## config.mk

```make
export PLATFORM = ihp-sg13g2
export DESIGN_NAME = query_sweep_sequencer
export DESIGN_NICKNAME = d
export VERILOG_FILES = /design/src/rtl/qsweep_pkg.sv /design/src/rtl/qsweep_dwell_timer.sv /design/src/rtl/query_sweep_sequencer.sv
export SDC_FILE = /design/constraint.sdc
export NUM_CORES = 1
export LEC_CHECK = 0
export BUFFER_PORTS_ARGS = -buffer_cell sg13g2_buf_4
export CAP_MARGIN = 5
export CORE_ASPECT_RATIO = 1.75
export CORE_MARGIN = 22
export CORE_UTILIZATION = 35
export DETAILED_ROUTE_END_ITERATION = 10
export SYNTH_ARGS = -nofsm -noshare
export SYNTH_HDL_FRONTEND = slang
export SYNTH_SLANG_ARGS = --single-unit
```

## constraint.sdc

```tcl
create_clock -name clk -period 1.6 [get_ports clk]
set_input_delay 0.48 -clock clk [delete_from_list [all_inputs] [get_ports clk]]
set_output_delay 0.48 -clock clk [all_outputs]
set_load 0.02 [all_outputs]
```

## src/rtl/qsweep_pkg.sv

```systemverilog
// Shared types and default widths for the query sweep sequencer.
package qsweep_pkg;
  localparam int QSWEEP_QBITS = 7;
  localparam int QSWEEP_DBITS = 8;
  localparam int CNT_W        = 16;

  typedef enum logic [1:0] {
    IDLE   = 2'd0,
    SETTLE = 2'd1,
    HOLD   = 2'd2
  } state_t;
endpackage

```

## src/rtl/qsweep_dwell_timer.sv

```systemverilog
// Dwell counter: cleared while not settling, counts while enabled, flags DWELL-1.
module qsweep_dwell_timer
  import qsweep_pkg::*;
#(
  parameter int DWELL = 64
) (
  input  logic clk,
  input  logic reset,
  input  logic clear,
  input  logic enable,
  output logic tc
);
  localparam logic [CNT_W-1:0] TC_VAL  = CNT_W'(DWELL - 1);
  localparam logic [CNT_W-1:0] CNT_ONE = {{(CNT_W-1){1'b0}}, 1'b1};

  logic [CNT_W-1:0] cnt_r;

  // Counter register with clear priority over enable.
  always_ff @(posedge clk) begin
    if (reset) begin
      cnt_r <= {CNT_W{1'b0}};
    end else if (clear) begin
      cnt_r <= {CNT_W{1'b0}};
    end else if (enable) begin
      cnt_r <= cnt_r + CNT_ONE;
    end
  end

  // Terminal count is only meaningful while the count is running.
  always_comb begin
    tc = 1'b0;
    if (enable && (cnt_r == TC_VAL)) begin
      tc = 1'b1;
    end else begin
      tc = 1'b0;
    end
  end
endmodule

```

## src/rtl/query_sweep_sequencer.sv

```systemverilog
// Drives queries into a lookup block, waits DWELL cycles per query and hands
// each (query, result) pair to a consumer over valid/ready.
module query_sweep_sequencer
  import qsweep_pkg::*;
#(
  parameter int QBITS   = QSWEEP_QBITS,
  parameter int DBITS   = QSWEEP_DBITS,
  parameter int DWELL   = 64,
  parameter int FIRST_Q = 0,
  parameter int LAST_Q  = 127
) (
  input  logic             clk,
  input  logic             reset,
  input  logic             start,
  input  logic             single,
  input  logic [QBITS-1:0] single_query,
  input  logic             abort,
  output logic [QBITS-1:0] query_out,
  input  logic [DBITS-1:0] dut_result,
  output logic             res_valid,
  input  logic             res_ready,
  output logic [QBITS-1:0] res_query,
  output logic [DBITS-1:0] res_data,
  output logic             busy,
  output logic             done
);
  localparam logic [QBITS-1:0] FIRST_QV = QBITS'(FIRST_Q);
  localparam logic [QBITS-1:0] LAST_QV  = QBITS'(LAST_Q);
  localparam logic [QBITS-1:0] Q_ONE    = {{(QBITS-1){1'b0}}, 1'b1};

  state_t state_r;
  logic   single_r;
  logic   clear_s;
  logic   enable_s;
  logic   tc_s;

  // The counter only runs in SETTLE, so it is always zero on entry.
  always_comb begin
    clear_s  = 1'b1;
    enable_s = 1'b0;
    if (state_r == SETTLE) begin
      clear_s  = 1'b0;
      enable_s = 1'b1;
    end else begin
      clear_s  = 1'b1;
      enable_s = 1'b0;
    end
  end

  qsweep_dwell_timer #(
    .DWELL(DWELL)
  ) u_timer (
    .clk   (clk),
    .reset (reset),
    .clear (clear_s),
    .enable(enable_s),
    .tc    (tc_s)
  );

  // Sequencer FSM with all outputs registered; abort beats a handshake.
  always_ff @(posedge clk) begin
    if (reset) begin
      state_r   <= IDLE;
      single_r  <= 1'b0;
      query_out <= {QBITS{1'b0}};
      res_valid <= 1'b0;
      res_query <= {QBITS{1'b0}};
      res_data  <= {DBITS{1'b0}};
      busy      <= 1'b0;
      done      <= 1'b0;
    end else begin
      done <= 1'b0;
      case (state_r)
        IDLE: begin
          if (start) begin
            single_r  <= single;
            query_out <= single ? single_query : FIRST_QV;
            busy      <= 1'b1;
            state_r   <= SETTLE;
          end
        end
        SETTLE: begin
          if (abort) begin
            res_valid <= 1'b0;
            busy      <= 1'b0;
            state_r   <= IDLE;
          end else if (tc_s) begin
            res_data  <= dut_result;
            res_query <= query_out;
            res_valid <= 1'b1;
            state_r   <= HOLD;
          end
        end
        HOLD: begin
          if (abort) begin
            res_valid <= 1'b0;
            busy      <= 1'b0;
            state_r   <= IDLE;
          end else if (res_valid && res_ready) begin
            res_valid <= 1'b0;
            if (single_r || (query_out == LAST_QV)) begin
              done    <= 1'b1;
              busy    <= 1'b0;
              state_r <= IDLE;
            end else begin
              query_out <= query_out + Q_ONE;
              state_r   <= SETTLE;
            end
          end
        end
        default: begin
          res_valid <= 1'b0;
          busy      <= 1'b0;
          state_r   <= IDLE;
        end
      endcase
    end
  end
endmodule

```

* Word level (Yosys, flattened, before mapping)
Index checks and enable logic that the tools add are counted.
Storage, ports and cells: bits in registers 44, input bits 21, output and inout bits 25
Cells by class: $add $sub $neg 2, equality and inequality tests 12, multiplexer cells 27, bitwise gates (word level) 5, reductions and logical operators 13
Operators with widths (count):
- 2-to-1 mux 7 bit | 5
- adder 16 x 1 -> 16 bit (second input constant) | 1
- == test 16 x 6 -> 1 bit (second input constant) | 1
- one-hot mux 7 bit (2 select lines) | 1
- 2-to-1 mux 1 bit | 13
- 2-to-1 mux 2 bit | 5
- inequality test 2 bit (second input constant) | 5
- inequality test 3 bit (second input constant) | 3
- AND reduction 3 bit | 3
- adder 7 x 1 -> 7 bit (second input constant) | 1
- == test 7 bit (second input constant) | 1
- one-hot mux 1 bit (3 select lines) | 2
- one-hot mux 2 bit (3 select lines) | 1
- inverter 1 bit | 5
- AND reduction 5 bit | 1
- AND reduction 4 bit | 1
- OR reduction 4 bit | 1
- == test 2 x 1 -> 1 bit (second input constant) | 1
- == test 2 bit (second input constant) | 1
- logical AND 1 bit | 2
- zero test 2 bit | 1
- AND reduction 2 bit | 1
- nonzero test 2 bit | 1
- OR reduction 2 bit | 1
- logical OR 1 bit | 1

* Depth between registers and ports, before layout
Gate-level depths: netlist (run 1).
depth after elaboration 7, mapped depth 8, mapped depth without buffers 5

* By module
Synthesis (run 1) repeated with hierarchy kept, for this count alone.
Second synthesis, totals: cell total of the unflattened synthesis 272, area, all modules 4410.8 um^2
Modules (own cells, without submodules):
- query_sweep_sequencer | times used 1, cells an instance 176, area an instance 2788.7 um^2, sequential area each 1371.7 um^2
- qsweep_dwell_timer | times used 1, cells an instance 96, area an instance 1622.1 um^2, sequential area each 783.8 um^2

* Least setup slack after synthesis (run 1)
Ideal clock, no wire load.
path type input to register, start point in res_ready, end point reg query_out[6], library setup time 0.138 ns, data arrival time 1.121 ns, slack 0.341 ns, cell stages on the path 6, path buffers 1, cell sequence nand3_1 > a221oi_1 > o21ai_1 > buf_4 > a21o_1 > a221oi_1
Between the ends: word-level cells in the longest chain between the ends 3
Ends and longest elaborated chain:
- start: declaration | line query_sweep_sequencer.sv:21 | input logic res_ready,
- logical AND 1 bit | line query_sweep_sequencer.sv:99 | end else if (res_valid && res_ready) begin
- inequality test 2 bit (no source line)
- AND reduction 5 bit (no source line)
- end signal: assignment | line query_sweep_sequencer.sv:65 | query_out <= {QBITS{1'b0}};
- end signal: assignment | line query_sweep_sequencer.sv:77 | query_out <= single ? single_query : FIRST_QV;
- end signal: assignment | line query_sweep_sequencer.sv:106 | query_out <= query_out + Q_ONE;
- end: declaration | line query_sweep_sequencer.sv:18 | output logic [QBITS-1:0] query_out,
Every way passes these cells. A chain may end at the register's enable or synchronous reset.

* Worst setup path in the final report (run 1)
start point in res_ready, end point reg query_out[0]
Same word-level chain as after synthesis.

==> impl_metrics.tcl, run 1 <==
set metrics [dict create \
    drt_iter0_markers 103 \
    path_cells "buf_4, nand3_1, a221oi_1, o21ai_1, buf_1, or3_1, a21oi_1" \
    post_cts.repair.setup_buffers 0 \
    clkPwrFrac 0.302 \
    worstSetupPathType "input port to register" \
    fp.coreArea_sq_mm 0.0120 \
    fp-row-count 38 \
    grt-ovfl-total 0 \
    die_w_um 128 \
    fmax_mhz 761 \
    internal_power_w 0.00198 \
    dp.cells 350 \
    antenna_found_initial 0 \
    cp-end-kind "register" \
    power_density_mw_per_mm2 431 \
    synth_cells 258 \
    fin_crit_ps 1310 \
    start_util 0.360 \
    final_common_cell "buf_4" \
    setup_viol 0 \
    leakage_nw 433 \
    slowest_stage "a221oi_1" \
    die_h_um 191 \
    post-route-drc-count 0 \
    grt_setup_unrepaired "false" \
    syn_to_final_growth_pct 26.5 \
    dp_slack_ps 123 \
    grt_pass1_wl_um 13400 \
    arrival_ps 1360 \
    clk_latency_ps 170 \
    pwr-share-comb 0.053 \
    tns_ps 0 \
    sequentialPowerShare 0.645 \
    tap_cells 0 \
    viasPerCell 5.45 \
    synth_area_leader_cell "dfrbpq_1" \
    wl_metal2_um 5440 \
    p_switching_w 0.000367 \
    slew_headroom 0.868 \
    drt_pass1_iterations 4 \
    cts_hold_buffers 0 \
    avgSynthCellArea_sq_um 16.7 \
    synthTopCellsByArea "dfrbpq_1, nand2_1, nor2_1, a21oi_1, a21oi_2" \
    irDropWorstVdd_v 0.00433 \
    instances_no_fill 363 \
    route.metal3.wl_um 2850 \
    yosys.area.top_type_share 0.500 \
    cts_buffers 9 \
    diodes 0 \
    cts.clk_slew.worst_paths_ps 30 \
    worst-path-max-fanout 8 \
    postRouteAntennaNets 0 \
    place.gp.congestion 0.490 \
    pin_count 46 \
    dieArea_sq_mm 0.0244 \
    port_buffers 45 \
    drv_slew 0 \
    required_ps 1650 \
    setup_ws_ps 286 \
    yosysSeqAreaShare 0.500 \
    cts_htree_levels 3 \
    grt_usage 0.0509 \
    vias 1978 \
    cts.path.max_buffers 2 \
    total_power_w 0.00235 \
    yosys_warnings 1 \
    grt_max_degree 9 \
    final_net_count 382 \
    drv_cap 0 \
    hold_violations 0 \
    tightest_slew_ps 330 \
    crit_path_max_incr_delay_ps 200 \
    cts_root_buf "buf_8" \
    fanout_violations 0 \
    cts_tree "done" \
    syn_area_sq_mm 0.00431 \
    synth_cell_types 36 \
    swShare 0.156 \
    status "complete, no violations" \
    dr_wl_metal4_um 358 \
    drive_above_1_share 0.215 \
    wl_per_cell_um 23.8 \
    skew_ps 1.83 \
    dp_hpwl_um 6990 \
    wirelength_um 8650 \
    cts.sinks 44 \
    hp-class "register to register" \
    min_period_over_period 0.821 \
    cts_resized 0 \
    synth-seq-cells 44 \
    layout_common_cells "buf_4, dfrbpq_1, tiehi" \
    grt_pass1_vias 1973 \
    start_kind "input port" \
]
cells by family after synthesis:
family                 synth area share
flip-flops                        0.500
AND/OR/NAND/NOR                   0.260
buffers and inverters            0.0530
XOR/XNOR                         0.0538
multiplexers                    0.00421
AO/OA/AOI/OAI                     0.127
other                           0.00168
metrics by stage:
step / hold slack [ps] / area, sq um / utilization
3_3_place_gp: 292 / 5220 / 0.435
5_1_grt: 315 / 5460 / 0.455
6_report: 297 / 5460 / 0.455
2_1_floorplan: 294 / 4630 / -
4_1_cts: 303 / 5460 / 0.455
3_5_place_dp: 294 / 5220 / 0.435
flip-flops by register name, summed over array words and instances (netlist names):
| signal | count |
|---|---|
| res_valid | 1 |
| single_r | 1 |
| state_r | 2 |
| busy | 1 |
| res_data | 8 |
| done | 1 |
| res_query | 7 |
| query_out | 7 |
| u_timer.cnt_r | 16 |
power groups by stage:
stage	logic [W]	registers (W)	clock network, W
after floorplan	0.0000624	0.00153	0
after global placement	0.000124	0.00153	0
after detailed placement	0.000124	0.00153	0
after CTS	0.000124	0.00152	0.000727
after global routing	0.000138	0.00152	0.000775
final	0.000125	0.00152	0.000710
synth_stat cells, drive strengths merged:
master and number:
dfrbpq 44, nand2 42, a21oi 31, nor2 31, buf 14, nand3 12
o21ai 9, xor2 9, nand2b 8, inv 7, xnor2 7, a21o 5
nand4 5, a221oi 4, nor3 4, or3 4, and3 3, and4 3
nand3b 3, nor2b 3, nor4 3, or2 2, a22oi 1, and2 1
mux2 1, or4 1, tiehi 1
layout make-up:
type,count,area (sq um)
clock buffer,9,212
tie,44,319
inverter,7,38.1
timing repair buffer,63,786
clock inverter,4,21.8
multi-input combinational,192,1920
fill,745,6540
sequential,44,2160
final timing paths:
kind                          from      endpoint  slack (ps)  cells after the start
hold / removal        res_query[0]  res_query[0]         300                      2
setup / recovery         res_ready  query_out[0]         290                      7
hold reg to reg       res_query[0]  res_query[0]         300                      2
setup reg to reg  u_timer.cnt_r[0]   res_data[0]         290                      6
critical path, delay by kind of cell:
kind,cells,cell delay [ps]
simple gates,2,310
compound gates,3,340
buf+inv,2,230
layer usage:
layer,global-route usage,vias up,share of wire
Metal1,-,1073,-
Metal4,0,0,0.041
Metal5,0,-,0
Metal2,0.156,859,0.63
Metal3,0.0588,46,0.33
Note: power is estimated with default switching activity, not from simulation.
==> run 2: changes to the inputs <==
clock period = 1.1 ns   (was 1.6 ns; I/O delays follow)
==> run 2 against run 1 <==
  * The flow now finishes with violations (setup timing)
  * Setup slack got worse by 320 ps
  * Die area unchanged
  * Combinational power is 73% higher
  * Sequential share of layout area fell by 4.1 points
  * Count of clock-buffer cells in the layout grew 3
  * Sequential power rose by 45%
  * Critical path depth unchanged
  * Register-to-register slack got worse by 320 ps
  * Critical path type is now register to register
  * Largest cell class unchanged
==> impl_metrics.tcl, run 2 (synthesized netlist as in run 1, its figures left out) <==
set metrics [dict create \
    postRouteAntennaNets 0 \
    final_common_cell "buf_1" \
    largest_reg_flops 16 \
    wl_metal2_um 5810 \
    multi_input_area_sq_mm 0.00201 \
    irDropWorstVdd_v 0.00724 \
    tns_ps -372 \
    die_w_um 128 \
    fp.coreArea_sq_mm 0.0120 \
    sequentialPowerShare 0.631 \
    grt_max_degree 9 \
    p_switching_w 0.000544 \
    dr_wl_metal4_um 373 \
    pin_count 46 \
    cts_tree "done" \
    dp_hpwl_um 7440 \
    drv_slew 0 \
    cts_buffers 9 \
    largest_register "u_timer.cnt_r" \
    cp-end-kind "register" \
    viasPerCell 5.13 \
    tap_cells 0 \
    fin_hold_ws_ps 295 \
    setup_ws_ps -36.5 \
    arrival_ps 1190 \
    drv_cap 0 \
    grt-ovfl-total 0 \
    vias 2186 \
    grt_usage 0.0547 \
    clkPwrFrac 0.306 \
    grt_pass1_vias 2198 \
    min_period_over_period 1.03 \
    leakage_nw 400 \
    port_buffers 45 \
    pwr-share-comb 0.062 \
    failed_checks "setup timing" \
    hp-class "register to register" \
    worst-path-max-fanout 4 \
    n_fill_cell 717 \
    diodes 0 \
    wl_per_cell_um 21.4 \
    hold_violations 0 \
    layout_common_cells "buf_1, buf_4, tiehi" \
    skew_ps 3.15 \
    fin_util 0.510 \
    drt_iter0_markers 162 \
    swShare 0.156 \
    cts.clk_slew.worst_paths_ps 30 \
    drt_pass1_iterations 4 \
    instances_no_fill 426 \
    fp-row-count 38 \
    internal_power_w 0.00294 \
    grt_setup_unrepaired "true" \
    tightest_slew_ps 186 \
    syn_to_final_growth_pct 41.9 \
    final_net_count 442 \
    fmax_mhz 880 \
    slew_headroom 0.926 \
    drive_above_1_share 0.284 \
    cts_root_buf "buf_8" \
    fin_crit_ps 1140 \
    cts.path.max_buffers 2 \
    grt_pass1_wl_um 14300 \
    cts.sinks 44 \
    status "finished, violations left" \
    dp.cells 403 \
    place.gp.congestion 0.488 \
    regArea_sq_mm 0.00217 \
    start_kind "register" \
    post-route-drc-count 0 \
    clk_latency_ps 170 \
    worstSetupPathType "register to register" \
    route.metal3.wl_um 2940 \
    top_regs "u_timer.cnt_r x16, res_data x8" \
    dieArea_sq_mm 0.0244 \
    power_density_mw_per_mm2 568 \
    wirelength_um 9130 \
    cts_htree_levels 3 \
    antenna_found_initial 0 \
    setup_viol 16 \
    start_util 0.360 \
    fanout_violations 0 \
    die_h_um 191 \
    required_ps 1150 \
]
==> run 2: per-layer routing <==
layer   GRT usage  part of all wire  vias up
Metal4    0.00134             0.041        0
Metal3     0.0611              0.32       58
Metal2      0.169              0.64      927
Metal1          -                 -     1201
Metal5          0                 0        -
==> run 2: path summary, 6_finish.rpt <==
check / from / slack (ps) / endpoint / cells past startpoint
min reg2reg: res_data[7] / 300 / res_data[7] / 2
max reg2reg: u_timer.cnt_r[11] / -40 / res_query[4] / 7
max: u_timer.cnt_r[11] / -40 / res_query[4] / 7
min: res_data[7] / 300 / res_data[7] / 2
==> run 2: worst max-delay path, stage by stage, from the launching register on <==
cell and delay [ps]:
dfrbpq_1 170, or4_1 220, nor3_2 120, nand4_1 200
buf_4 150, buf_2 80, nand2_1 40, a21oi_2 50
==> run 2: metrics by stage <==
step / power (W) / area (sq um) / worst slack (ps)
floorplan: 0.00232 / 4640 / 0.828
global placement: 0.00242 / 5700 / -107
detailed placement: 0.00242 / 5700 / -116
CTS: 0.00351 / 6040 / -42.2
global route: 0.00360 / 6120 / -116
finish: 0.00348 / 6120 / -36.5
==> run 2: final cells by class <==
class | instances | share of cell area
Inverter | 7 | 0.00622
Tie cell | 44 | 0.0522
Clock inverter | 4 | 0.00356
Clock buffer | 12 | 0.0382
Multi-Input combinational cell | 192 | 0.328
Sequential cell | 44 | 0.354
Timing Repair Buffer | 123 | 0.218
==> run 2: repair_timing <==
item	in CTS	in global routing
setup endpoints to repair	15	30
pin swaps	11	10
resized for setup	14	14
setup buffers	5	4
hold buffers	0	0
==> run 2: power by group through the flow <==
stage,combinational [W],clock (W),sequential [W]
2_1_floorplan,0.0000913,0,0.00223
4_1_cts,0.000208,0.00111,0.00220
5_1_grt,0.000239,0.00117,0.00220
3_5_place_dp,0.000206,0,0.00222
3_3_place_gp,0.000206,0,0.00222
6_report,0.000216,0.00107,0.00220
==> run 3: changes to the inputs <==
BUFFER_PORTS_ARGS = not set   (was -buffer_cell sg13g2_buf_4)
DONT_BUFFER_PORTS = 1   (was not set)
==> run 3 against run 2 <==
  * The flow still finishes with violations (setup timing)
  * Non-clock buffer count shrank 56
  * Setup slack improved by 5.9 ps
  * Wire length shrank 3.1%
  * Design area is 11% lower
  * Flip-flop and latch count unchanged
  * Fmax increased by 0.52%
  * Clock skew is 0.99 ps higher
  * Critical path type unchanged
==> impl_metrics.tcl, run 3 (synthesized netlist as in run 1, its figures left out) <==
set metrics [dict create \
    tap_cells 0 \
    wirelength_um 8840 \
    fmax_mhz 884 \
    setup_viol 14 \
    total_power_w 0.00339 \
    skew_ps 4.14 \
    cts_tree "done" \
    crit_path_max_incr_delay_ps 240 \
    slew_headroom 0.900 \
    dieArea_sq_mm 0.0244 \
    post-route-drc-count 0 \
    fp-row-count 38 \
    cts_htree_levels 3 \
    tightest_slew_ps 250 \
    grt_usage 0.0512 \
    final_net_count 386 \
    cts_root_buf "buf_8" \
    grt-ovfl-total 0 \
    slowest_stage "and4_2" \
    n_fill_cell 742 \
    setup_ws_ps -30.6 \
    die_w_um 128 \
    drv_slew 0 \
    cts.sinks 44 \
    grt_pass1_vias 2024 \
    cp-end-kind "register" \
    cts.clk_slew.worst_paths_ps 30 \
    wl_per_cell_um 23.9 \
    fp.coreArea_sq_mm 0.0120 \
    route.metal3.wl_um 3010 \
    status "finished, violations left" \
    port_buffers 0 \
    grt_pass1_wl_um 13400 \
    drive_above_1_share 0.222 \
    largest_reg_flops 16 \
    crit_buf_inv 1 \
    drt_iter0_markers 102 \
    leakage_nw 431 \
    failed_checks "setup timing" \
    antenna_found_initial 0 \
    viasPerCell 5.34 \
    start_kind "register" \
    power_density_mw_per_mm2 626 \
    top_regs "u_timer.cnt_r x16, res_data x8" \
    grt_setup_unrepaired "true" \
    worst-path-max-fanout 5 \
    largest_register "u_timer.cnt_r" \
    dr_wl_metal4_um 218 \
    wl_metal2_um 5620 \
    grt_max_degree 29 \
    critPathTopFamily "simple AND/OR/NAND/NOR gates" \
    dp_hpwl_um 7030 \
    clk_latency_ps 170 \
    irDropWorstVdd_v 0.00405 \
    place.gp.congestion 0.476 \
    postRouteAntennaNets 0 \
    hold_violations 0 \
    diodes 0 \
    min_period_over_period 1.03 \
    required_ps 1150 \
    dp_slack_ps -85.3 \
    start_util 0.360 \
    hp-class "input port to register" \
    layout_common_cells "buf_1, tiehi, dfrbpq_1" \
    drt_pass1_iterations 4 \
    vias 1977 \
    die_h_um 191 \
    fin_crit_ps 1130 \
    pin_count 46 \
    fanout_violations 0 \
    syn_to_final_growth_pct 25.7 \
    worstSetupPathType "register to register" \
    drv_cap 0 \
    arrival_ps 1180 \
    final_common_cell "buf_1" \
    cts.path.max_buffers 2 \
    path_cells "and4_1, and3_2, and4_2, buf_8, nand2_1, a21oi_2" \
    cts_buffers 9 \
]
==> run 3: cell count changes in the layout (fill, tap and decap cells not counted), moves of 2 or more <==
| cell | delta |
|---|---|
| a21oi_1 | -3 |
| buf_4 | -41 |
| buf_1 | -12 |
| buf_2 | -2 |
| a21oi_2 | +3 |
==> run 3: worst register-to-register path, stage by stage, from the launching register on <==
cell and delay, ps:
dfrbpq_2 190, and4_1 170, and3_2 150, and4_2 240
buf_8 110, nand2_1 80, a21oi_2 80
==> run 3: area by class of cell <==
class	instances	area [sq um]	share of cell area
Clock buffer	12	234	0.0431
Clock inverter	4	21.8	0.00401
Inverter	7	38.1	0.00702
Multi-Input combinational cell	192	2030	0.375
Sequential cell	44	2170	0.400
Tie cell	44	319	0.0589
Timing Repair Buffer	67	610	0.112
==> run 3: worst paths after layout <==
path | startpoint | to | slack, ps | cells after the start
worst min-delay path | reset | res_query[3] | 220 | 1
worst max register to register | u_timer.cnt_r[3] | res_query[2] | -30 | 6
worst max-delay path | u_timer.cnt_r[3] | res_query[2] | -30 | 6
worst min register to register | res_query[1] | res_query[1] | 350 | 2
==> run 3: power by group <==
group          switching (W)  internal, W
Sequential        0.00000889      0.00219
Clock               0.000415     0.000643
Combinational      0.0000849    0.0000512
Total               0.000508      0.00289
==> run 3: timing repair <==
item | CTS | global route
hold buffers | 0 | 0
setup buffers | 4 | 7
setup endpoints to repair | 15 | 31
pin swaps | 2 | 15
resized for setup | 6 | 30
==> run 3: layer usage <==
metal   GRT usage  share of wire  up-vias
Metal1          -              -     1086
Metal2      0.149           0.64      862
Metal3     0.0637           0.34       29
Metal4    0.00249          0.025        0
Metal5          0              0        -
==> run 3: per-stage QoR <==
| step | std cells | hold WS [ps] | TNS, ps | util | instance area [sq um] |
|---|---|---|---|---|---|
| 2_1_floorplan | 301 | 266 | 0 | - | 4640 |
| 3_3_place_gp | 346 | 322 | -347 | 0.413 | 4960 |
| 3_5_place_dp | 346 | 323 | -922 | 0.413 | 4960 |
| 4_1_cts | 366 | 223 | -552 | 0.440 | 5280 |
| 5_1_grt | 370 | 223 | -1770 | 0.452 | 5430 |
| 6_report | 370 | 215 | -284 | 0.452 | 5430 |
